**config.mk**
```make
export PLATFORM = asap7
export DESIGN_NAME = base2_pow2_pipe_flat
export DESIGN_NICKNAME = d
export VERILOG_FILES = /design/src/rtl/base2_pow2_pipe_if.sv /design/src/rtl/base2_pow2_pipe.sv /design/src/flat_wrapper.sv
export SDC_FILE = /design/constraint.sdc
export NUM_CORES = 1
export LEC_CHECK = 0
export BUFFER_PORTS_ARGS = -buffer_cell BUFx4_ASAP7_75t_R
export CAP_MARGIN = 20
export CORE_ASPECT_RATIO = 1.2
export CORE_MARGIN = 2
export CORE_UTILIZATION = 56
export CORNER = TC
export CTS_CLUSTER_SIZE = 24
export DETAILED_ROUTE_END_ITERATION = 10
export GPL_ROUTABILITY_DRIVEN = 1
export PLACE_DENSITY_LB_ADDON = 0.25
export SYNTH_ARGS = -nofsm -noshare
export SYNTH_HDL_FRONTEND = slang
export SYNTH_SLANG_ARGS = --single-unit
export TNS_END_PERCENT = 100
```
**constraint.sdc**
```tcl
# times in ps, capacitances in fF
create_clock -name clk -period 353 [get_ports clk]
set_clock_uncertainty 5 [all_clocks]
set_input_delay 17.65 -clock clk [delete_from_list [all_inputs] [get_ports clk]]
set_output_delay 17.65 -clock clk [all_outputs]
set_load 0.5 [all_outputs]
```
**src/rtl/base2_pow2_pipe_if.sv**
```systemverilog
// Stream bundle for the power-of-two quantiser: operand vector in, (K, 2**K, flags) vector out.
// "slave" is the quantiser's view of the bundle; "master" is the producer/consumer side.
interface base2_pow2_pipe_if #(
  parameter int WIDTH      = 16,
  parameter int LOG2_WIDTH = 4,
  parameter int LANES      = 4
);
  logic                        in_valid;
  logic                        in_ready;
  logic                        in_mode;
  logic [LANES*WIDTH-1:0]      in_data;
  logic                        out_valid;
  logic                        out_ready;
  logic [LANES*LOG2_WIDTH-1:0] out_k;
  logic [LANES*WIDTH-1:0]      out_pow2;
  logic [LANES-1:0]            out_zero;
  logic [LANES-1:0]            out_sat;

  modport slave (
    input  in_valid, in_mode, in_data, out_ready,
    output in_ready, out_valid, out_k, out_pow2, out_zero, out_sat
  );

  modport master (
    output in_valid, in_mode, in_data, out_ready,
    input  in_ready, out_valid, out_k, out_pow2, out_zero, out_sat
  );
endinterface

```
**src/rtl/base2_pow2_pipe.sv**
```systemverilog
// Multi-lane leading-one quantiser: S1 finds K and the bit below it, S2 floors or rounds
// to a power of two with saturation at 2**(WIDTH-1). Two-stage elastic pipeline.
module base2_pow2_pipe #(
  parameter int WIDTH      = 16,
  parameter int LOG2_WIDTH = 4,
  parameter int LANES      = 4
) (
  input  logic               clk,
  input  logic               rst,
  base2_pow2_pipe_if.slave   bus
);

  logic s1_valid_d, s1_valid_q;
  logic s2_valid_d, s2_valid_q;
  logic s1_mode_d, s1_mode_q;
  logic s1_load, s2_load;
  logic s1_en, s2_en;

  // A stage may take new data when empty or when its contents move on this cycle.
  always_comb begin
    s2_load    = !s2_valid_q || bus.out_ready;
    s1_load    = !s1_valid_q || s2_load;
    s1_en      = s1_load && bus.in_valid;
    s2_en      = s2_load && s1_valid_q;
    s1_valid_d = s1_load ? bus.in_valid : s1_valid_q;
    s2_valid_d = s2_load ? s1_valid_q : s2_valid_q;
    s1_mode_d  = s1_en ? bus.in_mode : s1_mode_q;
  end

  always_ff @(posedge clk) begin
    if (rst) begin
      s1_valid_q <= 1'b0;
      s2_valid_q <= 1'b0;
      s1_mode_q  <= 1'b0;
    end else begin
      s1_valid_q <= s1_valid_d;
      s2_valid_q <= s2_valid_d;
      s1_mode_q  <= s1_mode_d;
    end
  end

  assign bus.in_ready  = s1_load;
  assign bus.out_valid = s2_valid_q;

  for (genvar gi = 0; gi < LANES; gi++) begin : g_lane
    logic [WIDTH-1:0]      op;
    logic [LOG2_WIDTH-1:0] s1_k_d, s1_k_q;
    logic                  s1_zero_d, s1_zero_q;
    logic                  s1_rbit_d, s1_rbit_q;
    logic [LOG2_WIDTH:0]   kr;
    logic [LOG2_WIDTH-1:0] out_k_d, out_k_q;
    logic [WIDTH-1:0]      out_pow2_d, out_pow2_q;
    logic                  out_zero_d, out_zero_q;
    logic                  out_sat_d, out_sat_q;

    assign op = bus.in_data[gi*WIDTH +: WIDTH];

    always_comb begin
      s1_k_d    = s1_k_q;
      s1_zero_d = s1_zero_q;
      s1_rbit_d = s1_rbit_q;
      if (s1_en) begin
        s1_k_d    = '0;
        s1_rbit_d = 1'b0;
        s1_zero_d = (op == '0);
        // Ascending scan: the last set bit seen is the leading one.
        for (int i = 1; i < WIDTH; i++) begin
          if (op[i]) begin
            s1_k_d    = LOG2_WIDTH'(i);
            s1_rbit_d = op[i-1];
          end
        end
      end
    end

    // Kr is one bit wider than K so that K = WIDTH-1 plus a round bit is seen as overflow.
    always_comb begin
      kr         = {1'b0, s1_k_q} + {{LOG2_WIDTH{1'b0}}, s1_mode_q & s1_rbit_q};
      out_k_d    = out_k_q;
      out_pow2_d = out_pow2_q;
      out_zero_d = out_zero_q;
      out_sat_d  = out_sat_q;
      if (s2_en) begin
        out_zero_d = s1_zero_q;
        out_sat_d  = 1'b0;
        if (s1_zero_q) begin
          out_k_d    = '0;
          out_pow2_d = '0;
        end else if (kr == (LOG2_WIDTH+1)'(WIDTH)) begin
          out_k_d    = LOG2_WIDTH'(WIDTH-1);
          out_pow2_d = WIDTH'(1) << (WIDTH-1);
          out_sat_d  = 1'b1;
        end else begin
          out_k_d    = kr[LOG2_WIDTH-1:0];
          out_pow2_d = WIDTH'(1) << kr;
        end
      end
    end

    always_ff @(posedge clk) begin
      if (rst) begin
        s1_k_q     <= '0;
        s1_zero_q  <= 1'b0;
        s1_rbit_q  <= 1'b0;
        out_k_q    <= '0;
        out_pow2_q <= '0;
        out_zero_q <= 1'b0;
        out_sat_q  <= 1'b0;
      end else begin
        s1_k_q     <= s1_k_d;
        s1_zero_q  <= s1_zero_d;
        s1_rbit_q  <= s1_rbit_d;
        out_k_q    <= out_k_d;
        out_pow2_q <= out_pow2_d;
        out_zero_q <= out_zero_d;
        out_sat_q  <= out_sat_d;
      end
    end

    assign bus.out_k[gi*LOG2_WIDTH +: LOG2_WIDTH] = out_k_q;
    assign bus.out_pow2[gi*WIDTH +: WIDTH]        = out_pow2_q;
    assign bus.out_zero[gi]                       = out_zero_q;
    assign bus.out_sat[gi]                        = out_sat_q;
  end

endmodule
```
**src/flat_wrapper.sv**
```systemverilog
// flat-port wrapper written by rule: the top's interface ports become plain ports
module base2_pow2_pipe_flat 
#(
  parameter int WIDTH      = 16,
  parameter int LOG2_WIDTH = 4,
  parameter int LANES      = 4
)
  (clk, rst, bus_in_valid, bus_in_mode, bus_in_data, bus_out_ready, bus_in_ready, bus_out_valid, bus_out_k, bus_out_pow2, bus_out_zero, bus_out_sat);
  base2_pow2_pipe_if #(.WIDTH(WIDTH), .LOG2_WIDTH(LOG2_WIDTH), .LANES(LANES)) bus_i ();
  input  logic clk;
  input  logic rst;
  input wire logic [$bits(bus_i.in_valid)-1:0] bus_in_valid;
  input wire logic [$bits(bus_i.in_mode)-1:0] bus_in_mode;
  input wire logic [$bits(bus_i.in_data)-1:0] bus_in_data;
  input wire logic [$bits(bus_i.out_ready)-1:0] bus_out_ready;
  output wire logic [$bits(bus_i.in_ready)-1:0] bus_in_ready;
  output wire logic [$bits(bus_i.out_valid)-1:0] bus_out_valid;
  output wire logic [$bits(bus_i.out_k)-1:0] bus_out_k;
  output wire logic [$bits(bus_i.out_pow2)-1:0] bus_out_pow2;
  output wire logic [$bits(bus_i.out_zero)-1:0] bus_out_zero;
  output wire logic [$bits(bus_i.out_sat)-1:0] bus_out_sat;
  assign bus_i.in_valid = bus_in_valid;
  assign bus_i.in_mode = bus_in_mode;
  assign bus_i.in_data = bus_in_data;
  assign bus_i.out_ready = bus_out_ready;
  assign bus_in_ready = bus_i.in_ready;
  assign bus_out_valid = bus_i.out_valid;
  assign bus_out_k = bus_i.out_k;
  assign bus_out_pow2 = bus_i.out_pow2;
  assign bus_out_zero = bus_i.out_zero;
  assign bus_out_sat = bus_i.out_sat;
  base2_pow2_pipe #(.WIDTH(WIDTH), .LOG2_WIDTH(LOG2_WIDTH), .LANES(LANES)) u_core (.clk(clk), .rst(rst), .bus(bus_i));
endmodule
```
==> results of run 1 <==
==> through the flow <==
step           instances  setup slack, ps  utilization (%)  power [W]
2_1_floorplan        838            68.96                -  0.0005498
3_3_place_gp        1059            46.05            66.75  0.0006016
3_5_place_dp        1059            42.79            66.75  0.0006029
4_1_cts             1147            31.83            72.73   0.001105
5_1_grt             1148            19.26            72.77   0.001127
6_report            1148            27.41            72.77   0.001103
==> registers in the layout (all words and copies together), names as in the netlist <==
register / flops
u_core.s1_mode_q: 1
u_core.g_lane.s1_k_q: 16
u_core.g_lane.out_sat_q: 4
u_core.g_lane.out_pow2_q: 64
u_core.g_lane.out_zero_q: 4
u_core.s1_valid_q: 1
u_core.bus.out_valid: 1
u_core.g_lane.s1_rbit_q: 4
u_core.g_lane.out_k_q: 16
u_core.g_lane.s1_zero_q: 4
==> worst max-delay path, stage by stage (launching register included) <==
cell and delay, ps:
DFFHQNx1_ASAP7_75t_R 60, OR3x1_ASAP7_75t_R 42, NAND2x2_ASAP7_75t_R 34, OR5x1_ASAP7_75t_R 56, OR5x1_ASAP7_75t_R 55, OAI22x1_ASAP7_75t_R 17
BUFx2_ASAP7_75t_R 23, AND2x2_ASAP7_75t_R 18
==> metal layers <==
layer | share of wire, % | vias up
M7 | 0 | -
M6 | 0 | 0
M5 | 3.2 | 0
M4 | 10 | 90
M3 | 47 | 476
M2 | 40 | 4230
M1 | - | 3253
==> final cells by class <==
cell class	instances	area, sq um	share of cell area [%]
inverter	165	7.232	5.793
multi-input combinational	505	53.42	42.79
tap	106	3.091	2.476
clock inverter	10	1.166	0.9344
timing repair buffer	225	21.39	17.13
clock buffer	22	5.001	4.006
sequential	115	33.53	26.86
==> cells by family (layout without fill, tap and decap cells) <==
group           after synthesis  after routing
compound gates              223            223
xor+xnor                      6              6
buf+inv                     218            422
flops                       115            115
simple gates                276            276
==> where the power goes <==
part / leakage, nW / switching [W] / internal [W]
sequential: 25.5 / 0.0000141 / 0.000405
combinational: 88.7 / 0.0000919 / 0.0000909
clock: 8.79 / 0.000186 / 0.000315
total: 123 / 0.000292 / 0.000810
==> cell usage after synthesis, drive strengths merged, types with 8 or more instances <==
| cell type | number |
|---|---|
| AND2 | 65 |
| AND3 | 13 |
| AO21 | 46 |
| AO221 | 8 |
| AOI21 | 12 |
| AOI211 | 10 |
| BUF | 53 |
| DFFHQN | 115 |
| INV | 165 |
| NAND2 | 29 |
| NOR2 | 42 |
| OA21 | 43 |
| OA211 | 35 |
| OAI21 | 11 |
| OAI22 | 46 |
| OR2 | 15 |
| OR3 | 43 |
| OR4 | 37 |
| OR5 | 21 |
==> final timing paths <==
check | cells after the start | endpoint | start
max | 7 | u_core.g_lane[3].s1_zero_q$_SDFFE_PP0P_ | u_core.bus.out_valid$_SDFFE_PP0P_
min | 4 | u_core.g_lane[3].s1_k_q[0]$_SDFFE_PP0P_ | bus_in_data[58]
max reg2reg | 7 | u_core.g_lane[3].s1_zero_q$_SDFFE_PP0P_ | u_core.bus.out_valid$_SDFFE_PP0P_
min reg2reg | 2 | u_core.g_lane[3].out_pow2_q[7]$_SDFFE_PP0P_ | u_core.g_lane[3].out_pow2_q[7]$_SDFFE_PP0P_
==> metrics.json, run 1 <==
{
  "first_global_vias": {"value": 7334},
  "max-vdd-ir-drop": {"value": 4.609, "unit": "mV"},
  "die_height": {"value": 18.51, "unit": "um"},
  "cts_tree": {"value": "built"},
  "place_congestion": {"value": 0.5977},
  "place.port_buffers": {"value": 158},
  "drcViolationCount": {"value": 0},
  "synth_xor_xnor_area_share": {"value": 1.009, "unit": "%"},
  "numCtsBuffers": {"value": 17},
  "layout.nets": {"value": 1098},
  "yosysSeqAreaShare": {"value": 34.12, "unit": "%"},
  "timing_worst_setup_path_type": {"value": "reg2reg"},
  "worst_skew_pair.late_latency": {"value": 84, "unit": "ps"},
  "ys_dominant_reg_cell": {"value": "DFFHQNx1_ASAP7_75t_R"},
  "final_hold_viol_count": {"value": 0},
  "leakage": {"value": 123.0, "unit": "nW"},
  "synth-compound-area-share": {"value": 27.04, "unit": "%"},
  "status": {"value": "finished clean"},
  "drt-vias-per-instance": {"value": 7.011},
  "period_needed": {"value": 325.6, "unit": "ps"},
  "fp.coreArea": {"value": 171.5, "unit": "sq um"},
  "grt_max_degree": {"value": 64},
  "grt_first_pass_wirelength": {"value": 3.597, "unit": "mm"},
  "cts_hold_buffers": {"value": 56},
  "m2_length": {"value": 896, "unit": "um"},
  "dp_hpwl": {"value": 1.704, "unit": "mm"},
  "synth.ff_latch_count": {"value": 115},
  "power.density_cell_area": {"value": 8834, "unit": "nW/um^2"},
  "dr.first_iter.drc_count": {"value": 206},
  "all_layer_gr_usage": {"value": 8.945, "unit": "%"},
  "antenna-diode-count": {"value": 0},
  "cp.required": {"value": 417, "unit": "ps"},
  "dpl_cell_area": {"value": 114.5, "unit": "sq um"},
  "crit_fanout": {"value": 14},
  "final_cell_mix": {"value": "INVx1_ASAP7_75t_R (164), BUFx4_ASAP7_75t_R (159), DFFHQNx1_ASAP7_75t_R (115)"},
  "grt_overflow_total": {"value": 0},
  "floorplan.rows": {"value": 53},
  "synth_comb_area_leader": {"value": "compound AO/OA/AOI/OAI gates"},
  "yosys_warnings": {"value": 1},
  "post_cts_resized": {"value": 0},
  "postLayoutCellArea": {"value": 124.8, "unit": "sq um"},
  "hold_ws": {"value": 1.711, "unit": "ps"},
  "htree_num_levels": {"value": 4},
  "m2_usage": {"value": 19.93, "unit": "%"},
  "worst-endpoint-arrival": {"value": 390, "unit": "ps"},
  "critical_path.startpoint_type": {"value": "flip-flop"},
  "final_max_slew_viol_count": {"value": 0},
  "cts_num_sinks": {"value": 115},
  "tns": {"value": 0, "unit": "ps"},
  "design.die.area": {"value": 297.9, "unit": "sq um"},
  "cts_buffer_depth": {"value": 2},
  "cts_setup_buffers": {"value": 0},
  "synth.distinct_cells": {"value": 36},
  "drive_above_1_share": {"value": 41.17, "unit": "%"},
  "routed_wl_per_cell": {"value": 1.970, "unit": "um"},
  "clock-root-buffer": {"value": "BUFx4_ASAP7_75t_R"},
  "synth_area_leaders": {"value": "DFFHQNx1_ASAP7_75t_R (34%), INVx1_ASAP7_75t_R (7.3%), OAI22x1_ASAP7_75t_R (6.8%), AND2x2_ASAP7_75t_R (5.8%), OA21x2_ASAP7_75t_R (4.5%)"},
  "crit_path_end_kind": {"value": "flip-flop"},
  "initial_utilization": {"value": 57.29, "unit": "%"},
  "amount_of_wire_on_m3_after_detailed_routing": {"value": 1.057, "unit": "mm"},
  "post_synthesis_net_count": {"value": 907},
  "report.final.setup_viol": {"value": 0},
  "post_synth_fa_ha_maj_area_fraction": {"value": 0, "unit": "%"},
  "m3_track_demand_over_resource": {"value": 17.48, "unit": "%"},
  "grt_setup_unrepaired": {"value": "no"},
  "timing.slew.headroom": {"value": 54.50, "unit": "%"},
  "synth_top_cell_by_area": {"value": "DFFHQNx1_ASAP7_75t_R"},
  "fillCellCount": {"value": 872},
  "finalWirelength": {"value": 2.261, "unit": "mm"},
  "syn-mean-instance-area": {"value": 0.1173, "unit": "sq um"},
  "m4_capacity_usage_during_global_routing": {"value": 3.681, "unit": "%"},
  "hold_path.class": {"value": "in2reg"},
  "clk_pin_slew": {"value": 15, "unit": "ps"},
  "syn2layout_area_growth": {"value": 27.01, "unit": "%"},
  "m4RoutedLength": {"value": 233, "unit": "um"},
  "route.antenna.remaining_nets": {"value": 0},
  "io_pins": {"value": 159},
  "yosys.area_share.simple": {"value": 26.30, "unit": "%"},
  "die_w": {"value": 16.09, "unit": "um"},
  "netlist_instances": {"value": 838},
  "maxClockFrequency": {"value": 3.071, "unit": "GHz"},
  "globalRoute.busiestLayer": {"value": "M2"},
  "tightest_slew": {"value": 145.6, "unit": "ps"},
  "final_common_cell": {"value": "INVx1_ASAP7_75t_R"},
  "area_of_the_mapped_netlist": {"value": 98.28, "unit": "sq um"},
  "total_number_of_vias": {"value": 8049},
  "layout_worst_path_cycle_share": {"value": 92.24, "unit": "%"},
  "timing.max_cap.violations": {"value": 0},
  "drtPass1Iterations": {"value": 4},
  "synthArstFlopShare": {"value": 0, "unit": "%"},
  "rrSetupSlack": {"value": 27, "unit": "ps"},
  "synth_top_cell_area_share": {"value": 34.12, "unit": "%"}
}
No activity file was read; power rests on OpenSTA's default activity.
==> run 2, diff against run 1 <==
- clock period: 353 -> 350 ps (I/O delays scaled with it)
==> metrics.json, run 2 (synthesis gave the netlist of run 1 again) <==
{
  "timing.hold.worst_endpoint": {"value": "u_core.g_lane[1].s1_k_q[0]$_SDFFE_PP0P_"},
  "worst_skew_pair.late_latency": {"value": 82, "unit": "ps", "change": "-2 ps"},
  "launch_point_of_the_worst_reg_to_reg_path": {"value": "u_core.bus.out_valid$_SDFFE_PP0P_"},
  "hold_path.class": {"value": "in2reg"},
  "final_cells": {"value": 1158, "change": "+0.87%"},
  "final_max_slew_viol_count": {"value": 0, "change": "unchanged"},
  "rrSetupSlack": {"value": 18, "unit": "ps", "change": "-10 ps"},
  "layout.nets": {"value": 1109, "change": "+1.0%"},
  "status": {"value": "finished clean"},
  "place_congestion": {"value": 0.5902, "change": "-1.3%"},
  "cts_buffer_depth": {"value": 2, "change": "unchanged"},
  "power.density_cell_area": {"value": 8911, "unit": "nW/um^2", "change": "+0.87%"},
  "finalWirelength": {"value": 2.217, "unit": "mm", "change": "-1.9%"},
  "place.port_buffers": {"value": 158, "change": "unchanged"},
  "die_height": {"value": 18.51, "unit": "um", "change": "unchanged"},
  "cts_tree": {"value": "built"},
  "drt-vias-per-instance": {"value": 6.934, "change": "-1.1%"},
  "ff2ff_path_depth": {"value": 8, "change": "+1"},
  "first_global_vias": {"value": 7360, "change": "+0.35%"},
  "antenna-diode-count": {"value": 0, "change": "unchanged"},
  "dr.first_iter.drc_count": {"value": 267, "change": "+30%"},
  "m4RoutedLength": {"value": 238, "unit": "um", "change": "+2.1%"},
  "drive_above_1_share": {"value": 41.83, "unit": "%", "change": "+0.65 points"},
  "syn2layout_area_growth": {"value": 27.93, "unit": "%"},
  "total_number_of_vias": {"value": 8030, "change": "-0.24%"},
  "tightest_slew": {"value": 113.2, "unit": "ps", "change": "-32.36 ps"},
  "grt_max_degree": {"value": 50, "change": "-22%"},
  "htree_num_levels": {"value": 4, "change": "unchanged"},
  "cp.required": {"value": 414, "unit": "ps", "change": "-3 ps"},
  "timing.critical_path.slowest_stage_cell": {"value": "DFFHQNx1_ASAP7_75t_R"},
  "grt_first_pass_wirelength": {"value": 3.560, "unit": "mm", "change": "-1.0%"},
  "drtPass1Iterations": {"value": 4, "change": "unchanged"},
  "period_needed": {"value": 332.2, "unit": "ps", "change": "+6.581 ps"},
  "die_w": {"value": 16.09, "unit": "um", "change": "unchanged"},
  "max-vdd-ir-drop": {"value": 3.445, "unit": "mV", "change": "-25%"},
  "design.die.area": {"value": 297.9, "unit": "sq um", "change": "unchanged"},
  "all_layer_gr_usage": {"value": 8.805, "unit": "%", "change": "-0.14 points"},
  "initial_utilization": {"value": 57.29, "unit": "%", "change": "unchanged"},
  "numPlacedInstances": {"value": 1066, "change": "+0.66%"},
  "dp_hpwl": {"value": 1.704, "unit": "mm", "change": "about the same"},
  "critical_path.startpoint_type": {"value": "flip-flop"},
  "drcViolationCount": {"value": 0, "change": "unchanged"},
  "cts_setup_buffers": {"value": 0, "change": "unchanged"},
  "clk_pin_slew": {"value": 15, "unit": "ps", "change": "about the same"},
  "largest_reg_flops": {"value": 64, "change": "unchanged"},
  "io_pins": {"value": 159, "change": "unchanged"},
  "crit_path_end_kind": {"value": "flip-flop"},
  "clock-root-buffer": {"value": "BUFx4_ASAP7_75t_R"},
  "crit_fanout": {"value": 17, "change": "+3"},
  "routed_wl_per_cell": {"value": 1.915, "unit": "um", "change": "-2.8%"},
  "leakage": {"value": 124.8, "unit": "nW", "change": "+1.5%"},
  "timing.max_cap.violations": {"value": 0, "change": "unchanged"},
  "final_common_cell": {"value": "INVx1_ASAP7_75t_R"},
  "grt_overflow_total": {"value": 0, "change": "unchanged"},
  "timing.slew.headroom": {"value": 64.61, "unit": "%", "change": "+10 points"},
  "timing.critical_path.cells": {"value": "OR3x2, NAND2x2, OR5x1, OR5x1, OAI22x1, BUFx2, AND2x2, BUFx2"},
  "numCtsBuffers": {"value": 17, "change": "unchanged"},
  "worst-endpoint-arrival": {"value": 396, "unit": "ps", "change": "+7 ps"},
  "report.final.setup_viol": {"value": 0, "change": "unchanged"},
  "min_from": {"value": "bus_in_data[30]"},
  "amount_of_wire_on_m3_after_detailed_routing": {"value": 1.036, "unit": "mm", "change": "-2.0%"},
  "timing_worst_setup_path_type": {"value": "reg2reg"},
  "biggestRegsByFlops": {"value": "u_core.g_lane.out_pow2_q x64, u_core.g_lane.out_k_q x16, u_core.g_lane.s1_k_q x16"},
  "maxClockFrequency": {"value": 3.010, "unit": "GHz", "change": "-2.0%"},
  "floorplan.rows": {"value": 53, "change": "unchanged"},
  "r2r_end": {"value": "u_core.g_lane[2].s1_zero_q$_SDFFE_PP0P_"},
  "fp.coreArea": {"value": 171.5, "unit": "sq um", "change": "unchanged"},
  "layout_worst_path_cycle_share": {"value": 94.91, "unit": "%", "change": "+2.7 points"},
  "tns": {"value": 0, "unit": "ps", "change": "unchanged"},
  "cp_slowest_stage_delay": {"value": 61, "unit": "ps", "change": "+2 ps"},
  "final_cell_mix": {"value": "INVx1_ASAP7_75t_R (164), BUFx4_ASAP7_75t_R (159), DFFHQNx1_ASAP7_75t_R (115)"},
  "worst_hold_path.num_cells": {"value": 5, "change": "+1"},
  "dpl_cell_area": {"value": 115.2, "unit": "sq um", "change": "+0.64%"},
  "postLayoutCellArea": {"value": 125.7, "unit": "sq um", "change": "+0.72%"},
  "route.antenna.remaining_nets": {"value": 0, "change": "unchanged"},
  "regMostFlops": {"value": "u_core.g_lane.out_pow2_q"},
  "grt_setup_unrepaired": {"value": "no"},
  "final_hold_viol_count": {"value": 0, "change": "unchanged"},
  "m2_length": {"value": 868, "unit": "um", "change": "-3.1%"},
  "cts_num_sinks": {"value": 115, "change": "unchanged"}
}
-- run 2: cell count changes in the layout (fill, tap and decap cells not counted), sizes merged --
cell	previous run	this run
CKINVDC	1	0
BUF	247	261
INV	174	171
-- run 2: where the power goes --
group / switching (W) / total, W / internal [W]
clock: 0.000175 / 0.000511 / 0.000336
combinational: 0.0000919 / 0.000186 / 0.0000939
sequential: 0.0000149 / 0.000424 / 0.000409
total: 0.000282 / 0.00112 / 0.000838
-- run 2: how the worst max path moves through the flow --
stage,to,slack [ps],depth (start not counted),start
after floorplan,u_core.g_lane[1].out_k_q[0]$_SDFFE_PP0P_,66,6,u_core.s1_mode_q$_SDFFE_PP0P_
after global placement,u_core.g_lane[1].out_k_q[0]$_SDFFE_PP0P_,35,5,u_core.s1_mode_q$_SDFFE_PP0P_
after detailed placement,u_core.g_lane[1].out_k_q[0]$_SDFFE_PP0P_,33,5,u_core.s1_mode_q$_SDFFE_PP0P_
after CTS,u_core.g_lane[2].s1_zero_q$_SDFFE_PP0P_,7,8,u_core.bus.out_valid$_SDFFE_PP0P_
after global routing,u_core.g_lane[2].s1_zero_q$_SDFFE_PP0P_,11,8,u_core.bus.out_valid$_SDFFE_PP0P_
final,u_core.g_lane[2].s1_zero_q$_SDFFE_PP0P_,18,8,u_core.bus.out_valid$_SDFFE_PP0P_
-- run 2: metrics by stage --
stage               setup WS (ps)  hold WS [ps]  power [W]  utilization, %
floorplan                   65.96         17.61  0.0005545               -
global placement            34.78         48.77  0.0006090           67.18
detailed placement          32.80         49.50  0.0006099           67.18
CTS                         7.288        0.6060   0.001121           73.20
global route                10.96         1.435   0.001146           73.30
finish                      17.83         4.734   0.001120           73.30
-- run 2: worst max-delay path, delay by kind of cell, from the launching register on --
| kind | cells | cell delay (ps) |
|---|---|---|
| flops | 1 | 61 |
| simple gates | 5 | 194 |
| buf+inv | 2 | 40 |
| compound gates | 1 | 17 |
-- run 2: per-layer routing --
| layer | global-route usage [%] | share of wire [%] | vias up |
|---|---|---|---|
| M7 | 0 | 0 | - |
| M6 | 0 | 0 | 0 |
| M5 | 2.503 | 3.2 | 0 |
| M4 | 3.968 | 11 | 94 |
| M3 | 17.10 | 47 | 476 |
| M2 | 19.35 | 39 | 4187 |
| M1 | - | - | 3273 |
-- run 2: final cells by class --
| cell class | count | area (sq um) |
|---|---|---|
| Clock inverter | 6 | 0.5978 |
| Sequential cell | 115 | 33.53 |
| Timing Repair Buffer | 236 | 22.41 |
| Tap cell | 106 | 3.091 |
| Fill cell | 895 | 45.81 |
| Multi-Input combinational cell | 505 | 53.44 |
| Clock buffer | 25 | 5.438 |
| Inverter | 165 | 7.232 |
-- run 2: timing repair --
action / in CTS / in global routing
hold buffers: 59 / 2
endpoints found under the hold margin: 32 / 2
setup endpoints to repair: 0 / 2
gates resized for setup: 0 / 1
==> run 3, diff against run 2 <==
- ABC_AREA: unset -> 1
- GPL_TIMING_DRIVEN: unset -> 0
==> metrics.json, run 3 <==
{
  "status": {"value": "finished clean"},
  "m4RoutedLength": {"value": 251, "unit": "um", "change": "+5.5%"},
  "total_number_of_vias": {"value": 8165, "change": "+1.7%"},
  "grt_overflow_total": {"value": 0, "change": "unchanged"},
  "htree_num_levels": {"value": 4, "change": "unchanged"},
  "power.density_cell_area": {"value": 8370, "unit": "nW/um^2", "change": "-6.1%"},
  "timing.critical_path.cells": {"value": "NOR2x1, AND2x2, NOR2x1, BUFx2, NAND2x1, OAI21x1, BUFx2, NAND2x1, BUFx2, AOI21x1, BUFx2"},
  "max-vdd-ir-drop": {"value": 3.214, "unit": "mV", "change": "-6.7%"},
  "drtPass1Iterations": {"value": 3, "change": "-1"},
  "synth_top_cell_by_area": {"value": "DFFHQNx1_ASAP7_75t_R"},
  "final_cell_mix": {"value": "INVx1_ASAP7_75t_R (178), BUFx4_ASAP7_75t_R (158), BUFx2_ASAP7_75t_R (124)"},
  "maxClockFrequency": {"value": 3.227, "unit": "GHz", "change": "+7.2%"},
  "io_pins": {"value": 159, "change": "unchanged"},
  "timing.slew.headroom": {"value": 76.71, "unit": "%", "change": "+12 points"},
  "finalWirelength": {"value": 2.375, "unit": "mm", "change": "+7.1%"},
  "ff_latch_area": {"value": 33.53, "unit": "sq um", "change": "unchanged"},
  "drive_above_1_share": {"value": 40.69, "unit": "%", "change": "-1.1 points"},
  "timing.max_cap.violations": {"value": 0, "change": "unchanged"},
  "final_common_cell": {"value": "INVx1_ASAP7_75t_R"},
  "synth.ff_latch_count": {"value": 115, "change": "unchanged"},
  "synth.distinct_cells": {"value": 34, "change": "-5.6%"},
  "post_synthesis_net_count": {"value": 959, "change": "+5.7%"},
  "clock-root-buffer": {"value": "BUFx4_ASAP7_75t_R"},
  "worst-path-buf-inv": {"value": 4, "change": "+2"},
  "cts_num_sinks": {"value": 115, "change": "unchanged"},
  "ys_dominant_reg_cell": {"value": "DFFHQNx1_ASAP7_75t_R"},
  "place.port_buffers": {"value": 157, "change": "-0.63%"},
  "area_of_the_mapped_netlist": {"value": 100.2, "unit": "sq um", "change": "+1.9%"},
  "multi_input_area": {"value": 55.54, "unit": "sq um", "change": "+3.9%"},
  "die_height": {"value": 18.65, "unit": "um", "change": "+0.75%"},
  "min_from": {"value": "rst"},
  "numCtsBuffers": {"value": 17, "change": "unchanged"},
  "tightest_slew": {"value": 74.52, "unit": "ps", "change": "-38.72 ps"},
  "dp_hpwl": {"value": 1.894, "unit": "mm", "change": "+11%"},
  "dr.first_iter.drc_count": {"value": 139, "change": "-48%"},
  "report.final.setup_viol": {"value": 0, "change": "unchanged"},
  "floorplan.rows": {"value": 53, "change": "unchanged"},
  "drcViolationCount": {"value": 0, "change": "unchanged"},
  "amount_of_wire_on_m3_after_detailed_routing": {"value": 1.185, "unit": "mm", "change": "+14%"},
  "m2_length": {"value": 851, "unit": "um", "change": "-2.0%"},
  "launch_point_of_the_worst_reg_to_reg_path": {"value": "u_core.bus.out_valid$_SDFFE_PP0P_"},
  "all_layer_gr_usage": {"value": 9.539, "unit": "%", "change": "+0.73 points"},
  "synth_top_cell_area_share": {"value": 33.47, "unit": "%", "change": "-0.65 points"},
  "fillCellCount": {"value": 939, "change": "+4.9%"},
  "grt_setup_unrepaired": {"value": "no"},
  "antenna-diode-count": {"value": 0, "change": "unchanged"},
  "timing.critical_path.slowest_stage_cell": {"value": "DFFHQNx1_ASAP7_75t_R"},
  "critPathLaunch": {"value": "u_core.bus.out_valid$_SDFFE_PP0P_"},
  "yosys_warnings": {"value": 1, "change": "unchanged"},
  "hold_ws": {"value": 1.993, "unit": "ps", "change": "-2.741 ps"},
  "initial_utilization": {"value": 57.62, "unit": "%", "change": "+0.33 points"},
  "die_w": {"value": 16.21, "unit": "um", "change": "+0.72%"},
  "biggestRegsByFlops": {"value": "u_core.g_lane.out_pow2_q x64, u_core.g_lane.out_k_q x16, u_core.g_lane.s1_k_q x16"},
  "cp.required": {"value": 415, "unit": "ps", "change": "about the same"},
  "post_synth_top_cells": {"value": "INVx1_ASAP7_75t_R (178), DFFHQNx1_ASAP7_75t_R (115), NOR2x1_ASAP7_75t_R (73)"},
  "cts_tree": {"value": "built"},
  "grt_max_degree": {"value": 17, "change": "-66%"},
  "worst_skew_pair.late_latency": {"value": 83, "unit": "ps", "change": "about the same"},
  "synthArstFlopShare": {"value": 0, "unit": "%", "change": "unchanged"},
  "first_global_vias": {"value": 7743, "change": "+5.2%"},
  "timing_worst_setup_path_type": {"value": "reg2reg"},
  "layout_worst_path_cycle_share": {"value": 88.55, "unit": "%", "change": "-6.4 points"},
  "crit_path_frequent_cell": {"value": "BUFx2_ASAP7_75t_R"},
  "drt-vias-per-instance": {"value": 6.449, "change": "-7.0%"},
  "regMostFlops": {"value": "u_core.g_lane.out_pow2_q"},
  "yosysMostFrequentCell": {"value": "INVx1_ASAP7_75t_R"},
  "crit_family": {"value": "simple AND/OR/NAND/NOR gates"},
  "worst-endpoint-arrival": {"value": 375, "unit": "ps", "change": "-21 ps"},
  "yosysSeqAreaShare": {"value": 33.47, "unit": "%", "change": "-0.65 points"},
  "cp_slowest_stage_delay": {"value": 56, "unit": "ps", "change": "-5 ps"},
  "critical_path.startpoint_type": {"value": "flip-flop"},
  "tns": {"value": 0, "unit": "ps", "change": "unchanged"},
  "hold_path.class": {"value": "in2reg"},
  "fp.coreArea": {"value": 173.9, "unit": "sq um", "change": "+1.4%"},
  "syn2layout_area_growth": {"value": 30.53, "unit": "%"},
  "routed_wl_per_cell": {"value": 1.876, "unit": "um", "change": "-2.0%"},
  "place_congestion": {"value": 0.5759, "change": "-2.4%"},
  "clk_pin_slew": {"value": 14, "unit": "ps", "change": "about the same"},
  "period_needed": {"value": 309.9, "unit": "ps", "change": "-22.25 ps"},
  "final_max_slew_viol_count": {"value": 0, "change": "unchanged"},
  "final_hold_viol_count": {"value": 0, "change": "unchanged"},
  "grt_first_pass_wirelength": {"value": 3.765, "unit": "mm", "change": "+5.8%"},
  "layout.nets": {"value": 1217, "change": "+9.7%"},
  "leakage": {"value": 129.6, "unit": "nW", "change": "+3.8%"},
  "netlist_instances": {"value": 890, "change": "+6.2%"},
  "synth_area_leaders": {"value": "DFFHQNx1_ASAP7_75t_R (33%), INVx1_ASAP7_75t_R (7.8%), AOI21x1_ASAP7_75t_R (6.8%), NOR2x1_ASAP7_75t_R (6.4%), AO21x1_ASAP7_75t_R (6.2%)"},
  "largest_reg_flops": {"value": 64, "change": "unchanged"},
  "design.die.area": {"value": 302.3, "unit": "sq um", "change": "+1.5%"},
  "crit_path_end_kind": {"value": "flip-flop"},
  "crit_fanout": {"value": 10, "change": "-7"},
  "cts_buffer_depth": {"value": 2, "change": "unchanged"},
  "route.antenna.remaining_nets": {"value": 0, "change": "unchanged"},
  "syn-mean-instance-area": {"value": 0.1126, "unit": "sq um", "change": "-4.0%"}
}
[run 3: cell types whose count changed in the layout (fill, tap and decap cells not counted), sizes merged, moves of 30 or more]
| cell | delta |
|---|---|
| OAI22 | -46 |
| AOI21 | +46 |
| BUF | +45 |
| AND3 | +32 |
| OR4 | -30 |
| NOR2 | +37 |
| NAND2 | +31 |
[run 3: metal layers]
layer | track usage (%) | part of all wire [%]
M2 | 19.47 | 36
M5 | 2.683 | 3.6
M6 | 0 | 0
M7 | 0 | 0
M3 | 20.43 | 50
M4 | 3.564 | 11
[run 3: path summary, 6_finish.rpt]
path | endpoint | slack, ps | cells past startpoint
setup / recovery | u_core.g_lane[0].s1_rbit_q$_SDFFE_PP0P_ | 40 | 11
hold / removal | u_core.g_lane[3].out_sat_q$_SDFFE_PP0P_ | 2 | 4
setup reg to reg | u_core.g_lane[0].s1_rbit_q$_SDFFE_PP0P_ | 40 | 11
hold reg to reg | u_core.g_lane[3].out_sat_q$_SDFFE_PP0P_ | 55 | 1
[run 3: final cells by class]
type	count	share of cell area, %
clock buffers	26	3.902
plain buffers	41	2.353
inverters	182	6.143
clock inverters	5	0.3010
multi-input cells	552	42.47
well taps	106	2.364
repair buffers	239	16.82
flip-flops and latches	115	25.64
[run 3: logic make-up after synthesis]
family                 count (synthesis)  synth area share [%]
buffers and inverters                223                 11.09
AO/OA/AOI/OAI                        247                 26.59
flip-flops                           115                 33.47
XOR/XNOR                               6                0.9606
AND/OR/NAND/NOR                      299                 27.89
[run 3: power by group]
| group | internal (W) | switching, W | total, W |
|---|---|---|---|
| Clock | 0.000304 | 0.000166 | 0.000470 |
| Combinational | 0.0000999 | 0.000105 | 0.000205 |
| Sequential | 0.000409 | 0.0000108 | 0.000420 |
| Total | 0.000813 | 0.000281 | 0.00109 |
[run 3: timing repair]
| item | 4_1_cts | 5_1_grt |
|---|---|---|
| endpoints found under the setup margin | 0 | 0 |
| hold endpoints to repair | 50 | 0 |
| gates resized for setup | 0 | 0 |
| setup buffers | 0 | 0 |
| hold buffers | 82 | 0 |
[run 3: per-stage QoR]
stage	worst slack (ps)	total power [W]	cells	cell area, sq um	utilization [%]
after floorplan	78.28	0.0005585	890	100.2	-
after global placement	68.79	0.0006159	1153	119.3	68.61
after detailed placement	67.74	0.0006177	1153	119.3	68.61
after CTS	41.70	0.001093	1266	130.8	75.21
after global routing	28.95	0.001118	1266	130.8	75.21
final	40.08	0.001095	1266	130.8	75.21
[run 3: tightest hold or removal path: stages]
cell and delay [ps]:
BUFx2_ASAP7_75t_R 14, BUFx2_ASAP7_75t_R 22, BUFx2_ASAP7_75t_R 33, AOI211x1_ASAP7_75t_R 14
